<file path="src/rtl/apb_pkg.sv">
// Shared state encoding, command record and default widths for the APB requester.
package apb_pkg;

  localparam int unsigned addr_width_dflt = 32;
  localparam int unsigned data_width_dflt = 32;
  localparam int unsigned timeout_dflt    = 16;

  typedef enum logic [1:0] {
    IDLE   = 2'd0,
    SETUP  = 2'd1,
    ACCESS = 2'd2
  } apb_state_e;

  typedef struct packed {
    logic                       write;
    logic [addr_width_dflt-1:0] addr;
    logic [data_width_dflt-1:0] wdata;
  } apb_cmd_t;

  // A disabled timer (limit 0) still needs a 1-bit counter to stay legal.
  function automatic int unsigned timer_width(input int unsigned limit);
    return (limit > 0) ? $clog2(limit + 1) : 1;
  endfunction

endpackage

</file>
<file path="src/rtl/apb_req_master_if.sv">
// Command/response handshake plus APB bus signals between requester and slave side.
interface apb_req_master_if
  import apb_pkg::*;
#(
  parameter int unsigned addr_width = addr_width_dflt,
  parameter int unsigned data_width = data_width_dflt
);
  logic                  cmd_valid;
  logic                  cmd_ready;
  logic                  cmd_write;
  logic [addr_width-1:0] cmd_addr;
  logic [data_width-1:0] cmd_wdata;
  logic                  rsp_valid;
  logic                  rsp_write;
  logic [data_width-1:0] rsp_rdata;
  logic                  rsp_err;
  logic [addr_width-1:0] paddr;
  logic [data_width-1:0] pwdata;
  logic                  pwrite;
  logic                  pselx;
  logic                  penable;
  logic                  ptransfer;
  logic                  pslave_error;
  logic                  pready;
  logic [data_width-1:0] prdata;

  modport master (
    input  cmd_valid, cmd_write, cmd_addr, cmd_wdata, pready, prdata,
    output cmd_ready, rsp_valid, rsp_write, rsp_rdata, rsp_err,
           paddr, pwdata, pwrite, pselx, penable, ptransfer, pslave_error
  );

  modport slave (
    output cmd_valid, cmd_write, cmd_addr, cmd_wdata, pready, prdata,
    input  cmd_ready, rsp_valid, rsp_write, rsp_rdata, rsp_err,
           paddr, pwdata, pwrite, pselx, penable, ptransfer, pslave_error
  );
endinterface

</file>
<file path="src/rtl/apb_wait_timer.sv">
// Saturating wait-state counter; expired flags the last ACCESS cycle allowed without pready.
module apb_wait_timer
  import apb_pkg::*;
#(
  parameter int unsigned limit = timeout_dflt
) (
  input  logic pclk,
  input  logic preset,
  input  logic clear,
  input  logic enable,
  output logic expired
);
  localparam int unsigned cnt_w = timer_width(limit);

  logic [cnt_w-1:0] cnt_q, cnt_d;

  always_comb begin
    cnt_d = cnt_q;
    if (clear) begin
      cnt_d = '0;
    end else if (enable && (cnt_q != '1)) begin
      cnt_d = cnt_q + 1'b1;
    end
  end

  always_ff @(posedge pclk or posedge preset) begin
    if (preset) begin
      cnt_q <= '0;
    end else begin
      cnt_q <= cnt_d;
    end
  end

  generate
    if (limit == 0) begin : g_off
      assign expired = 1'b0;
    end else begin : g_on
      assign expired = (cnt_q == cnt_w'(limit - 1));
    end
  endgenerate

endmodule

</file>
<file path="src/rtl/apb_req_master.sv">
// APB requester: turns valid/ready commands into SETUP/ACCESS sequences with timeout abort.
//   state  | meaning
//   IDLE   | bus idle, ready for a command
//   SETUP  | pselx high for one cycle, penable low
//   ACCESS | pselx+penable high until pready or timeout
module apb_req_master
  import apb_pkg::*;
#(
  parameter int unsigned addr_width     = addr_width_dflt,
  parameter int unsigned data_width     = data_width_dflt,
  parameter int unsigned timeout_cycles = timeout_dflt
) (
  input logic               pclk,
  input logic               preset,
  apb_req_master_if.master  bus
);
  typedef struct packed {
    logic                  write;
    logic [addr_width-1:0] addr;
    logic [data_width-1:0] wdata;
  } cmd_t;

  apb_state_e            state_q, state_d;
  cmd_t                  cmd_q, cmd_d;
  logic                  pselx_q, pselx_d;
  logic                  penable_q, penable_d;
  logic                  rsp_valid_q, rsp_valid_d;
  logic                  rsp_write_q, rsp_write_d;
  logic [data_width-1:0] rsp_rdata_q, rsp_rdata_d;
  logic                  rsp_err_q, rsp_err_d;
  logic                  perr_q, perr_d;
  logic                  accept;
  logic                  timer_clear;
  logic                  timer_en;
  logic                  expired;

  assign bus.cmd_ready = (state_q == IDLE) || ((state_q == ACCESS) && bus.pready);
  assign bus.ptransfer = (state_q == ACCESS) && bus.cmd_valid;
  assign accept        = bus.cmd_valid && bus.cmd_ready;

  always_comb begin
    state_d     = state_q;
    cmd_d       = cmd_q;
    rsp_valid_d = 1'b0;
    rsp_write_d = 1'b0;
    rsp_rdata_d = '0;
    rsp_err_d   = 1'b0;
    perr_d      = 1'b0;
    timer_clear = 1'b0;
    timer_en    = 1'b0;
    unique case (state_q)
      IDLE: begin
        if (bus.cmd_valid) state_d = SETUP;
      end
      SETUP: begin
        timer_clear = 1'b1;
        state_d     = ACCESS;
      end
      ACCESS: begin
        // pready takes priority over a timeout landing in the same cycle
        if (bus.pready) begin
          rsp_valid_d = 1'b1;
          rsp_write_d = cmd_q.write;
          rsp_rdata_d = cmd_q.write ? '0 : bus.prdata;
          state_d     = bus.cmd_valid ? SETUP : IDLE;
        end else if (expired) begin
          rsp_valid_d = 1'b1;
          rsp_write_d = cmd_q.write;
          rsp_err_d   = 1'b1;
          perr_d      = 1'b1;
          state_d     = IDLE;
        end else begin
          timer_en = 1'b1;
        end
      end
      default: state_d = IDLE;
    endcase
    if (accept) begin
      cmd_d.write = bus.cmd_write;
      cmd_d.addr  = bus.cmd_addr;
      cmd_d.wdata = bus.cmd_wdata;
    end
    pselx_d   = (state_d != IDLE);
    penable_d = (state_d == ACCESS);
  end

  always_ff @(posedge pclk or posedge preset) begin
    if (preset) begin
      state_q     <= IDLE;
      cmd_q       <= '0;
      pselx_q     <= 1'b0;
      penable_q   <= 1'b0;
      rsp_valid_q <= 1'b0;
      rsp_write_q <= 1'b0;
      rsp_rdata_q <= '0;
      rsp_err_q   <= 1'b0;
      perr_q      <= 1'b0;
    end else begin
      state_q     <= state_d;
      cmd_q       <= cmd_d;
      pselx_q     <= pselx_d;
      penable_q   <= penable_d;
      rsp_valid_q <= rsp_valid_d;
      rsp_write_q <= rsp_write_d;
      rsp_rdata_q <= rsp_rdata_d;
      rsp_err_q   <= rsp_err_d;
      perr_q      <= perr_d;
    end
  end

  apb_wait_timer #(.limit(timeout_cycles)) u_timer (
    .pclk    (pclk),
    .preset  (preset),
    .clear   (timer_clear),
    .enable  (timer_en),
    .expired (expired)
  );

  assign bus.paddr        = cmd_q.addr;
  assign bus.pwdata       = cmd_q.wdata;
  assign bus.pwrite       = cmd_q.write;
  assign bus.pselx        = pselx_q;
  assign bus.penable      = penable_q;
  assign bus.rsp_valid    = rsp_valid_q;
  assign bus.rsp_write    = rsp_write_q;
  assign bus.rsp_rdata    = rsp_rdata_q;
  assign bus.rsp_err      = rsp_err_q;
  assign bus.pslave_error = perr_q;

endmodule

</file>
<file path="src/flat_wrapper.sv">
// flat-port wrapper written by rule: the top's interface ports become plain ports
module apb_req_master_flat import apb_pkg::*;
#(
  parameter int unsigned addr_width     = addr_width_dflt,
  parameter int unsigned data_width     = data_width_dflt,
  parameter int unsigned timeout_cycles = timeout_dflt
)
  (pclk, preset, bus_cmd_valid, bus_cmd_write, bus_cmd_addr, bus_cmd_wdata, bus_pready, bus_prdata, bus_cmd_ready, bus_rsp_valid, bus_rsp_write, bus_rsp_rdata, bus_rsp_err, bus_paddr, bus_pwdata, bus_pwrite, bus_pselx, bus_penable, bus_ptransfer, bus_pslave_error);
  apb_req_master_if #(.addr_width(addr_width), .data_width(data_width)) bus_i ();
  input logic pclk;
  input logic preset;
  input wire logic [$bits(bus_i.cmd_valid)-1:0] bus_cmd_valid;
  input wire logic [$bits(bus_i.cmd_write)-1:0] bus_cmd_write;
  input wire logic [$bits(bus_i.cmd_addr)-1:0] bus_cmd_addr;
  input wire logic [$bits(bus_i.cmd_wdata)-1:0] bus_cmd_wdata;
  input wire logic [$bits(bus_i.pready)-1:0] bus_pready;
  input wire logic [$bits(bus_i.prdata)-1:0] bus_prdata;
  output wire logic [$bits(bus_i.cmd_ready)-1:0] bus_cmd_ready;
  output wire logic [$bits(bus_i.rsp_valid)-1:0] bus_rsp_valid;
  output wire logic [$bits(bus_i.rsp_write)-1:0] bus_rsp_write;
  output wire logic [$bits(bus_i.rsp_rdata)-1:0] bus_rsp_rdata;
  output wire logic [$bits(bus_i.rsp_err)-1:0] bus_rsp_err;
  output wire logic [$bits(bus_i.paddr)-1:0] bus_paddr;
  output wire logic [$bits(bus_i.pwdata)-1:0] bus_pwdata;
  output wire logic [$bits(bus_i.pwrite)-1:0] bus_pwrite;
  output wire logic [$bits(bus_i.pselx)-1:0] bus_pselx;
  output wire logic [$bits(bus_i.penable)-1:0] bus_penable;
  output wire logic [$bits(bus_i.ptransfer)-1:0] bus_ptransfer;
  output wire logic [$bits(bus_i.pslave_error)-1:0] bus_pslave_error;
  assign bus_i.cmd_valid = bus_cmd_valid;
  assign bus_i.cmd_write = bus_cmd_write;
  assign bus_i.cmd_addr = bus_cmd_addr;
  assign bus_i.cmd_wdata = bus_cmd_wdata;
  assign bus_i.pready = bus_pready;
  assign bus_i.prdata = bus_prdata;
  assign bus_cmd_ready = bus_i.cmd_ready;
  assign bus_rsp_valid = bus_i.rsp_valid;
  assign bus_rsp_write = bus_i.rsp_write;
  assign bus_rsp_rdata = bus_i.rsp_rdata;
  assign bus_rsp_err = bus_i.rsp_err;
  assign bus_paddr = bus_i.paddr;
  assign bus_pwdata = bus_i.pwdata;
  assign bus_pwrite = bus_i.pwrite;
  assign bus_pselx = bus_i.pselx;
  assign bus_penable = bus_i.penable;
  assign bus_ptransfer = bus_i.ptransfer;
  assign bus_pslave_error = bus_i.pslave_error;
  apb_req_master #(.addr_width(addr_width), .data_width(data_width), .timeout_cycles(timeout_cycles)) u_core (.pclk(pclk), .preset(preset), .bus(bus_i));
endmodule
</file>
<file path="config.mk">
export PLATFORM = ihp-sg13g2
export DESIGN_NAME = apb_req_master_flat
export DESIGN_NICKNAME = d
export VERILOG_FILES = /design/src/rtl/apb_pkg.sv /design/src/rtl/apb_req_master_if.sv /design/src/rtl/apb_wait_timer.sv /design/src/rtl/apb_req_master.sv /design/src/flat_wrapper.sv
export SDC_FILE = /design/constraint.sdc
export NUM_CORES = 1
export LEC_CHECK = 0
export BUFFER_PORTS_ARGS = -buffer_cell sg13g2_buf_2
export CAP_MARGIN = 20
export CORE_UTILIZATION = 52
export CTS_BUF_LIST = sg13g2_buf_8
export DETAILED_ROUTE_END_ITERATION = 12
export PLACE_DENSITY = 0.95
export SYNTH_ARGS = -nofsm -noshare
export SYNTH_HDL_FRONTEND = slang
export SYNTH_HIERARCHICAL = 1
export SYNTH_SLANG_ARGS = --single-unit
</file>
<file path="constraint.sdc">
create_clock -name pclk -period 6.8 [get_ports pclk]
set_input_delay 0.68 -clock pclk [delete_from_list [all_inputs] [get_ports pclk]]
set_output_delay 0.68 -clock pclk [all_outputs]
set_load 0.005 [all_outputs]
</file>
==> summary.txt, run 1 <==
Run status
  – Status: complete, but fails checks
  – Failing checks: fanout limit

Floorplanning
  – Standard-cell rows: 31
  – I/O pin count: 206
  – Initial core utilization: 53.0%
  – Die Wd: 154 um
  – Core ar.: 13800 um^2
  – Tap cells: 0
  – Die Span Y: 154 um
  – Die ar.: 23600 um^2

GRT
  – Largest net degree at the start of global routing: 17
  – Remaining Overflow, GRT: 0
  – Antenna violations before repair: 0
  – Vias in the first global route: 2968
  – Total GRT Usage: 9.07%
  – First-pass GRT wire length: 23.4 mm

Routing
  – Metal3 Wirelength: 6.81 mm
  – WL Metal2: 9.05 mm
  – Post-DR wirelength/cell: 31.9 um
  – Number of DRC markers in iteration 0: 132
  – DR pass1 iterations: 4
  – Final wirelength: 16.0 mm
  – # DRC: 0
  – Via count: 2686
  – Detail Route Antenna Nets: 0
  – Metal4 Wirelength: 98 um
  – Avg Vias per Cell: 5.36

Clock tree
  – Clock Latency Late Sink: 0.22 ns
  – Clock transition at path regs: 0.03 ns
  – H-Tree Level Count: 4
  – Clock Sinks: 108
  – CTS-repair resized insts: 0
  – Post-CTS Setup Repair Bufs: 0
  – CTS tree: built
  – Cts hold-fix bufs: 0
  – CTS root buf: buf_8
  – CTS Buf Count: 17
  – Clock buffer depth: 2

Finish
  – Most frequent cells in the layout: buf_2 (205), dfrbpq_1 (108), mux2_1 (65), and2_1 (35), buf_1 (29)
  – Post-route cell area: 9620 um^2
  – Area growth syn-to-layout: 31.2%
  – Most common cell after layout, fill and taps aside: buf_2
  – Final #Nets: 600
  – N_diodes: 0
  – Layout cell share with drive strength beyond 1: 44.9%
  – Non-Filler Instances: 501

Worst setup path
  – Critical path's most frequent cell: buf_1
  – Crit path cell chain: buf_2 > inv_1 > nor3_2 > buf_1 > buf_1 > buf_1 > buf_1 > mux2_1
  – Crit path max fanout: 8
  – CP Buf/Inv Count: 6
  – Critical Path Max Stage Delay: 0.25 ns
  – Worst Path Class, Setup: in -> reg
  – Critical Path Sink Type: flip-flop
  – Setup crit start kind: input port
  – CP top delay family: buffers and inverters
  – Worst Path Required: 6.91 ns
  – Crit path DAT: 2.09 ns
  – Slowest stage cell, crit path: buf_1

Yosys
  – Synth cell types: 22
  – Yosys Warn Count: 5
  – Synthesized area: 7340 um^2
  – Post-Syn Instances: 257
  – Post-synthesis xor/xnor area fraction: 0%
  – Area leader, netlist: dfrbpq_1
  – Synth top area share: 72.1%
  – Mux contribution to synthesized area: 16.1%
  – Area contributors post-synth: dfrbpq_1 (72%), mux2_1 (16%), and2_1 (4.3%), buf_8 (2.3%), nor3_2 (0.67%)
  – Main combinational cell family by area after synthesis: multiplexers
  – Sequential-to-total area share from yosys stat: 72.1%
  – Simple-gate area share of the yosys netlist: 7.59%
  – Post-Syn Area per Cell: 28.5 um^2
  – Synth Register Bits: 108
  – Compound-Gate Fraction of Synth Area: 0.890%
  – Synthesized Nets: 358

Placement
  – IO Port Bufs: 205
  – GP Congestion: 0.569
  – DP HPWL: 13.5 mm
  – Placed Cells incl. Taps: 480
  – Post-DP Area: 9200 um^2

Power
  – Net switching power: 0.000269 W
  – Tot Pwr: 0.00159 W
  – Sw Ratio: 16.9%
  – Leak pwr: 341 nW
  – Clock power frac: 20.4%
  – Pwr dens: 165 nW/um^2
  – Logic pwr share: 14.0%
  – Max VDD drop: 2.04 mV
  – Cell Int Power: 0.00132 W
  – Part of the power in registers: 65.6%

STA
  – Final min period: 1.98 ns
  – Final Max Tran Viols: 0
  – Final worst path period share: 29.2%
  – Fin. Hold Viols: 0
  – Final setup violation count: 0
  – Setup TNS: 0 ns
  – Fin Clk Skew: 0.00244 ns
  – Max-Slew Margin vs Limit: 86.2%
  – RSZ-0062 raised after global routing: false
  – Worst Hold Slack: 0.316 ns
  – Max Freq: 504 MHz
  – Max-fanout violation count: 1
  – Least-Margin Pin Slew: 0.346 ns

Run
  – Max-Cap Viols: 0

Hold path
  – HP Class: reg -> reg
## layer usage
layer | share of wire, % | vias up | GRT usage, %
Metal5 | 0 | - | 0
Metal4 | 0.61 | 0 | 0
Metal3 | 43 | 30 | 13.9
Metal2 | 57 | 1212 | 23.5
Metal1 | - | 1444 | -
## cell usage after synthesis (all sizes together)
library cell,n
mux2,65
and2,35
nor2b,3
nand4,1
and3,1
buf,11
a21oi,5
dfrbpq,108
or2,1
nand3,1
nand2b,3
and4,1
nor3,7
nand2,1
a22oi,1
o21ai,1
nor2,5
inv,7
## worst paths after layout
path | start | end | slack [ns] | cells after the start
worst max-delay path | bus_cmd_valid | u_core/bus.pwdata[29] | 4.82 | 8
worst min-delay path | u_core/bus.paddr[6] | u_core/bus.paddr[6] | 0.32 | 1
worst max register to register | u_core/bus.penable | u_core/bus.pwdata[29] | 5.08 | 7
worst min register to register | u_core/bus.paddr[6] | u_core/bus.paddr[6] | 0.32 | 1
max in group asynchronous | preset | u_core/bus.pwdata[9] | 4.92 | 7
min in group asynchronous | preset | u_core/bus.rsp_rdata[7] | 0.74 | 2
## sequential cells by signal, indices dropped and copies added, names as in the netlist
signal,flops
u_core/bus.penable,1
u_core/bus.pwrite,1
u_core/state_q,1
u_core/bus.pslave_error,1
u_core/bus.rsp_rdata,32
u_core/bus.pselx,1
u_core/bus.rsp_write,1
u_core/bus.pwdata,32
u_core/bus.rsp_valid,1
u_core/bus.paddr,32
u_core/u_timer/cnt_q,5
## area by class of cell
cell class	count	area, um^2
Multi-Input combinational cell	131	1800
Clock inverter	4	21.8
Sequential cell	108	5290
Inverter	7	38.1
Clock buffer	17	401
Fill cell	599	4210
Timing Repair Buffer	234	2070
## metrics by stage
| step | utilization [%] | worst slack [ns] |
|---|---|---|
| after detailed placement | 66.5 | 4.56 |
| after global placement | 66.5 | 4.67 |
| final | 69.6 | 4.82 |
| after CTS | 69.6 | 4.81 |
| after global routing | 69.6 | 4.69 |
| after floorplan | - | 4.14 |
## power groups by stage
stage                     registers, W  clock network, W  logic (W)
after CTS                      0.00104          0.000331   0.000225
after detailed placement       0.00105                 0   0.000225
final                          0.00104          0.000325   0.000222
after floorplan                0.00105                 0   0.000102
after global routing           0.00105          0.000355   0.000240
after global placement         0.00105                 0   0.000216
## kinds of logic (layout without fill, tap and decap cells)
group / after synthesis / count (layout)
AO/OA/AOI/OAI: 7 / 7
multiplexers: 65 / 65
buffers and inverters: 18 / 262
flip-flops: 108 / 108
AND/OR/NAND/NOR: 59 / 59
(Power assumes the default switching activity.)
==> inputs of run 2 (changes only) <==
--- a/config.mk
+++ b/config.mk
@@ -5,12 +5,13 @@
 export SDC_FILE = /design/constraint.sdc
 export NUM_CORES = 1
 export LEC_CHECK = 0
+export ABC_AREA = 1
 export BUFFER_PORTS_ARGS = -buffer_cell sg13g2_buf_2
 export CAP_MARGIN = 20
-export CORE_UTILIZATION = 52
+export CORE_UTILIZATION = 45
 export CTS_BUF_LIST = sg13g2_buf_8
 export DETAILED_ROUTE_END_ITERATION = 12
-export PLACE_DENSITY = 0.95
+export PLACE_DENSITY = 0.86
 export SYNTH_ARGS = -nofsm -noshare
 export SYNTH_HDL_FRONTEND = slang
 export SYNTH_HIERARCHICAL = 1
==> constraint.sdc (replaced) <==
create_clock -name pclk -period 1.7 [get_ports pclk]
set_input_delay 0.17 -clock pclk [delete_from_list [all_inputs] [get_ports pclk]]
set_output_delay 0.17 -clock pclk [all_outputs]
set_load 0.005 [all_outputs]
==> run 2 against run 1 <==
The flow still finishes with violations (fanout limit). Clock power rose to 4.1 times the previous value. Sequential power rose to 4.0 times the previous value. Hold slack got worse by 0.23 ns. Cell count up 35%. Area after synthesis is 9.5% higher. Clock skew rose by 0.0064 ns. Non-clock buffer count up 36. Power grew to 4.0 times the previous value. Largest cell class unchanged.
==> summary.txt, run 2 <==
Floorplanning
  – Initial core utilization: 47.0% (was 53.0%)
  – I/O pin count: 206 (unchanged)
  – Die ar.: 28400 um^2 (was 23600 um^2)
  – Core ar.: 17100 um^2 (was 13800 um^2)
  – Tap cells: 0 (unchanged)
  – Die Wd: 169 um (was 154 um)
  – Die Span Y: 169 um (was 154 um)
  – Standard-cell rows: 34 (was 31)

Yosys
  – Post-synth top flop: dfrbpq_1 (unchanged)
  – Count leader, synth: nand2_1 (was dfrbpq_1)
  – Synth cell types: 20 (was 22)
  – Post-Syn Instances: 420 (was 257)
  – Sequential-to-total area share from yosys stat: 65.9% (was 72.1%)
  – Top cells by count, synth: nand2_1 (135), dfrbpq_1 (108), nand4_1 (66) (was dfrbpq_1 (108), mux2_1 (65), and2_1 (35))
  – Post-Syn Area per Cell: 19.1 um^2 (was 28.5 um^2)
  – Yosys Warn Count: 5 (unchanged)
  – Synth Register Bits: 108 (unchanged)
  – Synthesized area: 8030 um^2 (was 7340 um^2)
  – Area contributors post-synth: dfrbpq_1 (66%), nand2_1 (12%), nand4_1 (8.9%), nor2b_1 (3.7%), buf_8 (1.5%) (was dfrbpq_1 (72%), mux2_1 (16%), and2_1 (4.3%), buf_8 (2.3%), nor3_2 (0.67%))
  – Synthesized Nets: 521 (was 358)
  – Synth top area share: 65.9% (was 72.1%)
  – Area leader, netlist: dfrbpq_1 (unchanged)

STA
  – Final worst path period share: 75.4%
  – Final setup violation count: 0 (unchanged)
  – Max Freq: 780 MHz
  – RSZ-0062 raised after global routing: false (unchanged)
  – Least-Margin Pin Slew: 0.285 ns (was 0.346 ns)
  – Setup TNS: 0 ns (unchanged)
  – Final Max Tran Viols: 0 (unchanged)
  – Fin Clk Skew: 0.00885 ns (was 0.00244 ns)
  – Max-fanout violation count: 1 (unchanged)
  – Max-Slew Margin vs Limit: 88.6% (was 86.2%)
  – Final min period: 1.28 ns
  – Fin. Hold Viols: 0 (unchanged)

Routing
  – Final wirelength: 19.1 mm (was 16.0 mm)
  – Avg Vias per Cell: 5.64 (was 5.36)
  – Post-DR wirelength/cell: 28.2 um (was 31.9 um)
  – Detail Route Antenna Nets: 0 (unchanged)
  – DR pass1 iterations: 4 (unchanged)
  – Via count: 3816 (was 2686)
  – # DRC: 0 (unchanged)
  – Number of DRC markers in iteration 0: 188 (was 132)

GRT
  – First-pass GRT wire length: 28.6 mm (was 23.4 mm)
  – Remaining Overflow, GRT: 0 (unchanged)
  – Largest net degree at the start of global routing: 17 (unchanged)
  – Total GRT Usage: 9.03% (was 9.07%)
  – Antenna violations before repair: 0 (unchanged)
  – Vias in the first global route: 3949 (was 2968)

Finish
  – Area growth syn-to-layout: 29.9% (was 31.2%)
  – N_diodes: 0 (unchanged)
  – Layout cell share with drive strength beyond 1: 34.3% (was 44.9%)
  – Post-route cell area: 10400 um^2 (was 9620 um^2)
  – Final #Nets: 776 (was 600)
  – Most common cell after layout, fill and taps aside: buf_2 (unchanged)
  – Most frequent cells in the layout: buf_2 (205), nand2_1 (135), dfrbpq_1 (108), nand4_1 (66), buf_1 (64) (was buf_2 (205), dfrbpq_1 (108), mux2_1 (65), and2_1 (35), buf_1 (29))
  – Fin util: 61.0% (was 69.6%)

Clock tree
  – CTS tree: built (unchanged)
  – Cts hold-fix bufs: 0 (unchanged)
  – Post-CTS Setup Repair Bufs: 0 (unchanged)
  – Clock buffer depth: 2 (unchanged)
  – Clock Sinks: 108 (unchanged)
  – Clock transition at path regs: 0.03 ns (about the same)
  – Clock Latency Late Sink: 0.23 ns (was 0.22 ns)
  – CTS Buf Count: 17 (unchanged)
  – CTS-repair resized insts: 0 (unchanged)
  – H-Tree Level Count: 4 (unchanged)
  – CTS root buf: buf_8 (unchanged)

Power
  – Pwr dens: 618 nW/um^2 (was 165 nW/um^2)
  – Max VDD drop: 12.3 mV (was 2.04 mV)
  – Leak pwr: 488 nW (was 341 nW)
  – Tot Pwr: 0.00645 W (was 0.00159 W)

Worst setup path
  – Setup crit start kind: flip-flop (was input port)
  – Worst Path Required: 1.80 ns (was 6.91 ns)
  – Critical Path Sink Type: flip-flop (unchanged)
  – Worst Path Class, Setup: reg -> reg (was in -> reg)
  – Crit path max fanout: 8 (unchanged)
  – Crit path DAT: 1.39 ns (was 2.09 ns)

Placement
  – Post-DP Area: 10000 um^2 (was 9200 um^2)
  – GP Congestion: 0.609 (was 0.569)
  – IO Port Bufs: 205 (unchanged)
  – DP HPWL: 16.0 mm (was 13.5 mm)

Run
  – Max-Cap Viols: 0 (unchanged)

Hold path
  – HP Class: in -> reg (was reg -> reg)

Run status
  – Status: complete, but fails checks (unchanged)
  – Failing checks: fanout limit (unchanged)
run 2: cell types whose count changed after synthesis, moves of 15 or more:
cell,change
buf_1,+15
nor2b_1,+30
nand2_1,+134
mux2_1,-65
nand4_1,+65
and2_1,-35
run 2: kinds of logic (layout without fill, tap and decap cells):
logic type | count (synthesis) | after routing | synth area share (%)
AND/OR/NAND/NOR | 262 | 262 | 28.2
flip-flops | 108 | 108 | 65.9
buffers and inverters | 47 | 304 | 5.63
AO/OA/AOI/OAI | 3 | 3 | 0.339
run 2: worst paths after layout:
| check | depth (start not counted) | end | slack [ns] | start |
|---|---|---|---|---|
| min in group asynchronous | 2 | u_core/u_timer/cnt_q[1] | 0.25 | preset |
| min | 2 | u_core/bus.rsp_rdata[6] | 0.09 | bus_prdata[6] |
| max in group asynchronous | 4 | u_core/bus.paddr[20] | 1.01 | preset |
| max | 7 | u_core/bus.pwdata[23] | 0.42 | u_core/state_q[0] |
| min reg2reg | 2 | u_core/bus.paddr[20] | 0.28 | u_core/bus.paddr[20] |
| max reg2reg | 7 | u_core/bus.pwdata[23] | 0.42 | u_core/state_q[0] |
run 2: layout make-up:
type / count / area [um^2]
Fill cell: 871 / 6660
Sequential cell: 108 / 5290
Multi-Input combinational cell: 265 / 2290
Clock inverter: 4 / 21.8
Timing Repair Buffer: 270 / 2350
Clock buffer: 17 / 401
Inverter: 13 / 79.8
run 2: critical path, stage by stage (launching register included):
cell and delay (ns):
dfrbpq_1 0.21, inv_4 0.05, buf_1 0.15, buf_1 0.17
buf_1 0.17, buf_1 0.19, nand4_1 0.16, nand2_1 0.07
run 2: where the power goes:
part	internal (W)	switching [W]	total, W
registers	0.00400	0.000156	0.00416
logic	0.000464	0.000501	0.000965
clock network	0.000736	0.000585	0.00132
total	0.00520	0.00124	0.00645
run 2: per-stage QoR:
stage,cells,hold slack [ns],setup WS [ns]
after floorplan,420,0.259,0.421
after global placement,656,0.274,0.495
after detailed placement,656,0.277,0.408
after CTS,677,0.0727,0.435
after global routing,677,0.0508,0.290
final,677,0.0864,0.419
run 2: metal layers:
| layer | track usage (%) | vias to the layer above | wire length, um |
|---|---|---|---|
| Metal1 | - | 2001 | - |
| Metal5 | 0 | - | 0 |
| Metal3 | 14.2 | 80 | 8590 |
| Metal2 | 22.9 | 1735 | 10200 |
| Metal4 | 0 | 0 | 289 |
==> inputs of run 3 (changes only) <==
==> constraint.sdc (replaced) <==
create_clock -name pclk -period 1.05 [get_ports pclk]
set_input_delay 0.105 -clock pclk [delete_from_list [all_inputs] [get_ports pclk]]
set_output_delay 0.105 -clock pclk [all_outputs]
set_load 0.005 [all_outputs]
==> run 3 against run 2 <==
Routed wire length up 4.0%. Die area unchanged. Cell count up 2.1%. Sequential power up 62%. The run still ends with fanout limit unresolved. Non-clock buffer count up 14.
==> summary.txt, run 3 (synthesis results as in run 2) <==
Run status
  – Status: complete, but fails checks (unchanged)
  – Failing checks: fanout limit (unchanged)

GRT
  – Metal4 global-route usage: 0% (unchanged)
  – Total GRT Usage: 9.39% (was 9.03%)
  – Vias in the first global route: 4050 (was 3949)
  – First-pass GRT wire length: 29.6 mm (was 28.6 mm)
  – Largest net degree at the start of global routing: 17 (unchanged)
  – Metal2 Use GR: 23.7% (was 22.9%)
  – Most Crowded Layer GR: Metal2 (unchanged)
  – Antenna violations before repair: 0 (unchanged)
  – Remaining Overflow, GRT: 0 (unchanged)
  – Grt Metal3 use: 14.8% (was 14.2%)

Finish
  – Post-route cell area: 10700 um^2 (was 10400 um^2)
  – Fin util: 62.4% (was 61.0%)
  – Layout cell share with drive strength beyond 1: 38.8% (was 34.3%)
  – Most frequent cells in the layout: buf_2 (231), nand2_1 (134), dfrbpq_1 (107), nand4_1 (66), buf_1 (47) (was buf_2 (205), nand2_1 (135), dfrbpq_1 (108), nand4_1 (66), buf_1 (64))
  – Area growth syn-to-layout: 32.7% (was 29.9%)
  – N_diodes: 0 (unchanged)
  – Final #Nets: 790 (was 776)
  – Most common cell after layout, fill and taps aside: buf_2 (unchanged)

Hold path
  – WHS Path Cells: 2 (unchanged)
  – HP Class: in -> reg (unchanged)

STA
  – Fin Clk Skew: 0.00253 ns (was 0.00885 ns)
  – Final min period: 0.968 ns (was 1.28 ns)
  – Max-Slew Margin vs Limit: 90.3% (was 88.6%)
  – RSZ-0062 raised after global routing: true (was false)
  – Least-Margin Pin Slew: 0.243 ns (was 0.285 ns)
  – Max-fanout violation count: 1 (unchanged)
  – Fin. Hold Viols: 0 (unchanged)
  – Max Freq: 1030 MHz (was 780 MHz)
  – Worst Hold Slack: 0.0275 ns (was 0.0864 ns)
  – Final setup violation count: 0 (unchanged)
  – Final worst path period share: 92.2% (was 75.4%)
  – Final Max Tran Viols: 0 (unchanged)

Placement
  – IO Port Bufs: 205 (unchanged)
  – DP HPWL: 16.5 mm (was 16.0 mm)
  – Post-DP Area: 10200 um^2 (was 10000 um^2)
  – GP Congestion: 0.615 (was 0.609)

Routing
  – Post-DR wirelength/cell: 28.7 um (was 28.2 um)
  – Detail Route Antenna Nets: 0 (unchanged)
  – Avg Vias per Cell: 5.66 (was 5.64)
  – DR pass1 iterations: 6 (was 4)
  – Final wirelength: 19.8 mm (was 19.1 mm)
  – # DRC: 0 (unchanged)
  – Via count: 3914 (was 3816)
  – Number of DRC markers in iteration 0: 178 (was 188)

Floorplanning
  – Tap cells: 0 (unchanged)
  – Die Span Y: 169 um (unchanged)
  – Die Wd: 169 um (unchanged)
  – Core ar.: 17100 um^2 (unchanged)
  – I/O pin count: 206 (unchanged)
  – Initial core utilization: 47.0% (unchanged)
  – Standard-cell rows: 34 (unchanged)
  – Die ar.: 28400 um^2 (unchanged)

Power
  – Tot Pwr: 0.0105 W (was 0.00645 W)
  – Pwr dens: 985 nW/um^2 (was 618 nW/um^2)
  – Max VDD drop: 18.2 mV (was 12.3 mV)
  – Leak pwr: 474 nW (was 488 nW)

Worst setup path
  – Worst Path Required: 1.15 ns (was 1.80 ns)
  – Crit path max fanout: 8 (unchanged)
  – CP Buf/Inv Count: 3 (was 5)
  – Worst Path Class, Setup: reg -> reg (unchanged)
  – Slowest stage cell, crit path: dfrbpq_1 (unchanged)
  – Crit path cell chain: nand2_1 > inv_1 > nand3_1 > buf_4 > buf_1 > nor2b_1 (was inv_4 > buf_1 > buf_1 > buf_1 > buf_1 > nand4_1 > nand2_1)
  – Critical path depth: 6 (was 7)
  – Critical Path Sink Type: flip-flop (unchanged)
  – Crit path DAT: 1.06 ns (was 1.39 ns)
  – Setup crit start kind: flip-flop (unchanged)
  – Critical Path Max Stage Delay: 0.23 ns (was 0.21 ns)
  – CP top delay family: buffers and inverters (unchanged)
  – R2R depth: 6 (was 7)

Clock tree
  – Clock Sinks: 108 (unchanged)
  – Clock transition at path regs: 0.03 ns (about the same)
  – CTS tree: built (unchanged)
  – H-Tree Level Count: 4 (unchanged)
  – Clock buffer depth: 2 (unchanged)
  – Cts hold-fix bufs: 0 (unchanged)
  – Clock Latency Late Sink: 0.23 ns (about the same)
  – CTS root buf: buf_8 (unchanged)
  – CTS Buf Count: 17 (unchanged)

Run
  – Max-Cap Viols: 0 (unchanged)
## run 3: cell count changes in the layout (fill, tap and decap cells not counted), moves of 2 or more
cell	change
buf_8	+3
buf_2	+26
nor2_1	-2
buf_4	+2
nor2_2	+2
buf_1	-17
## run 3: routing by layer
| layer | vias to the layer above | wire (um) |
|---|---|---|
| Metal5 | - | 0 |
| Metal4 | 0 | 318 |
| Metal3 | 67 | 8920 |
| Metal2 | 1816 | 10600 |
| Metal1 | 2031 | - |
## run 3: cell type report
cell class / count / area [um^2]
clock buffers: 17 / 401
fillers: 870 / 6430
multi-input cells: 265 / 2300
clock inverters: 4 / 21.8
flip-flops and latches: 108 / 5290
repair buffers: 284 / 2560
inverters: 13 / 85.3
## run 3: worst reg2reg max path, stage by stage (launching register included)
cell,delay (ns)
dfrbpq_1,0.23
nand2_1,0.12
inv_1,0.07
nand3_1,0.08
buf_4,0.10
buf_1,0.13
nor2b_1,0.09
## run 3: what timing repair did
action | CTS | global route
pin swaps | 0 | 1
setup endpoints to repair | 7 | 50
gates resized for setup | 1 | 19
setup buffers | 2 | 3
## run 3: power by group
group | total, W | switching [W] | internal [W]
logic | 0.00163 | 0.000837 | 0.000792
registers | 0.00673 | 0.000242 | 0.00648
clock network | 0.00214 | 0.000948 | 0.00119
## run 3: stage by stage
step | setup slack (ns) | std cells | setup TNS [ns]
after detailed placement | -0.0310 | 665 | -0.0616
after CTS | 0.0275 | 688 | 0
final | 0.0823 | 691 | 0
after floorplan | 0.0828 | 420 | 0
after global routing | -0.0289 | 691 | -0.0289
after global placement | 0.0540 | 664 | 0
## run 3: worst paths after layout
check,from,end,slack [ns]
max,u_core/bus.penable,u_core/bus.rsp_rdata[7],0.08
min,bus_prdata[10],u_core/bus.rsp_rdata[10],0.03
max in group asynchronous,preset,u_core/bus.rsp_rdata[22],0.54
min reg2reg,u_core/bus.paddr[21],u_core/bus.paddr[21],0.28
max reg2reg,u_core/bus.penable,u_core/bus.rsp_rdata[7],0.08
min in group asynchronous,preset,u_core/bus.rsp_rdata[16],0.11
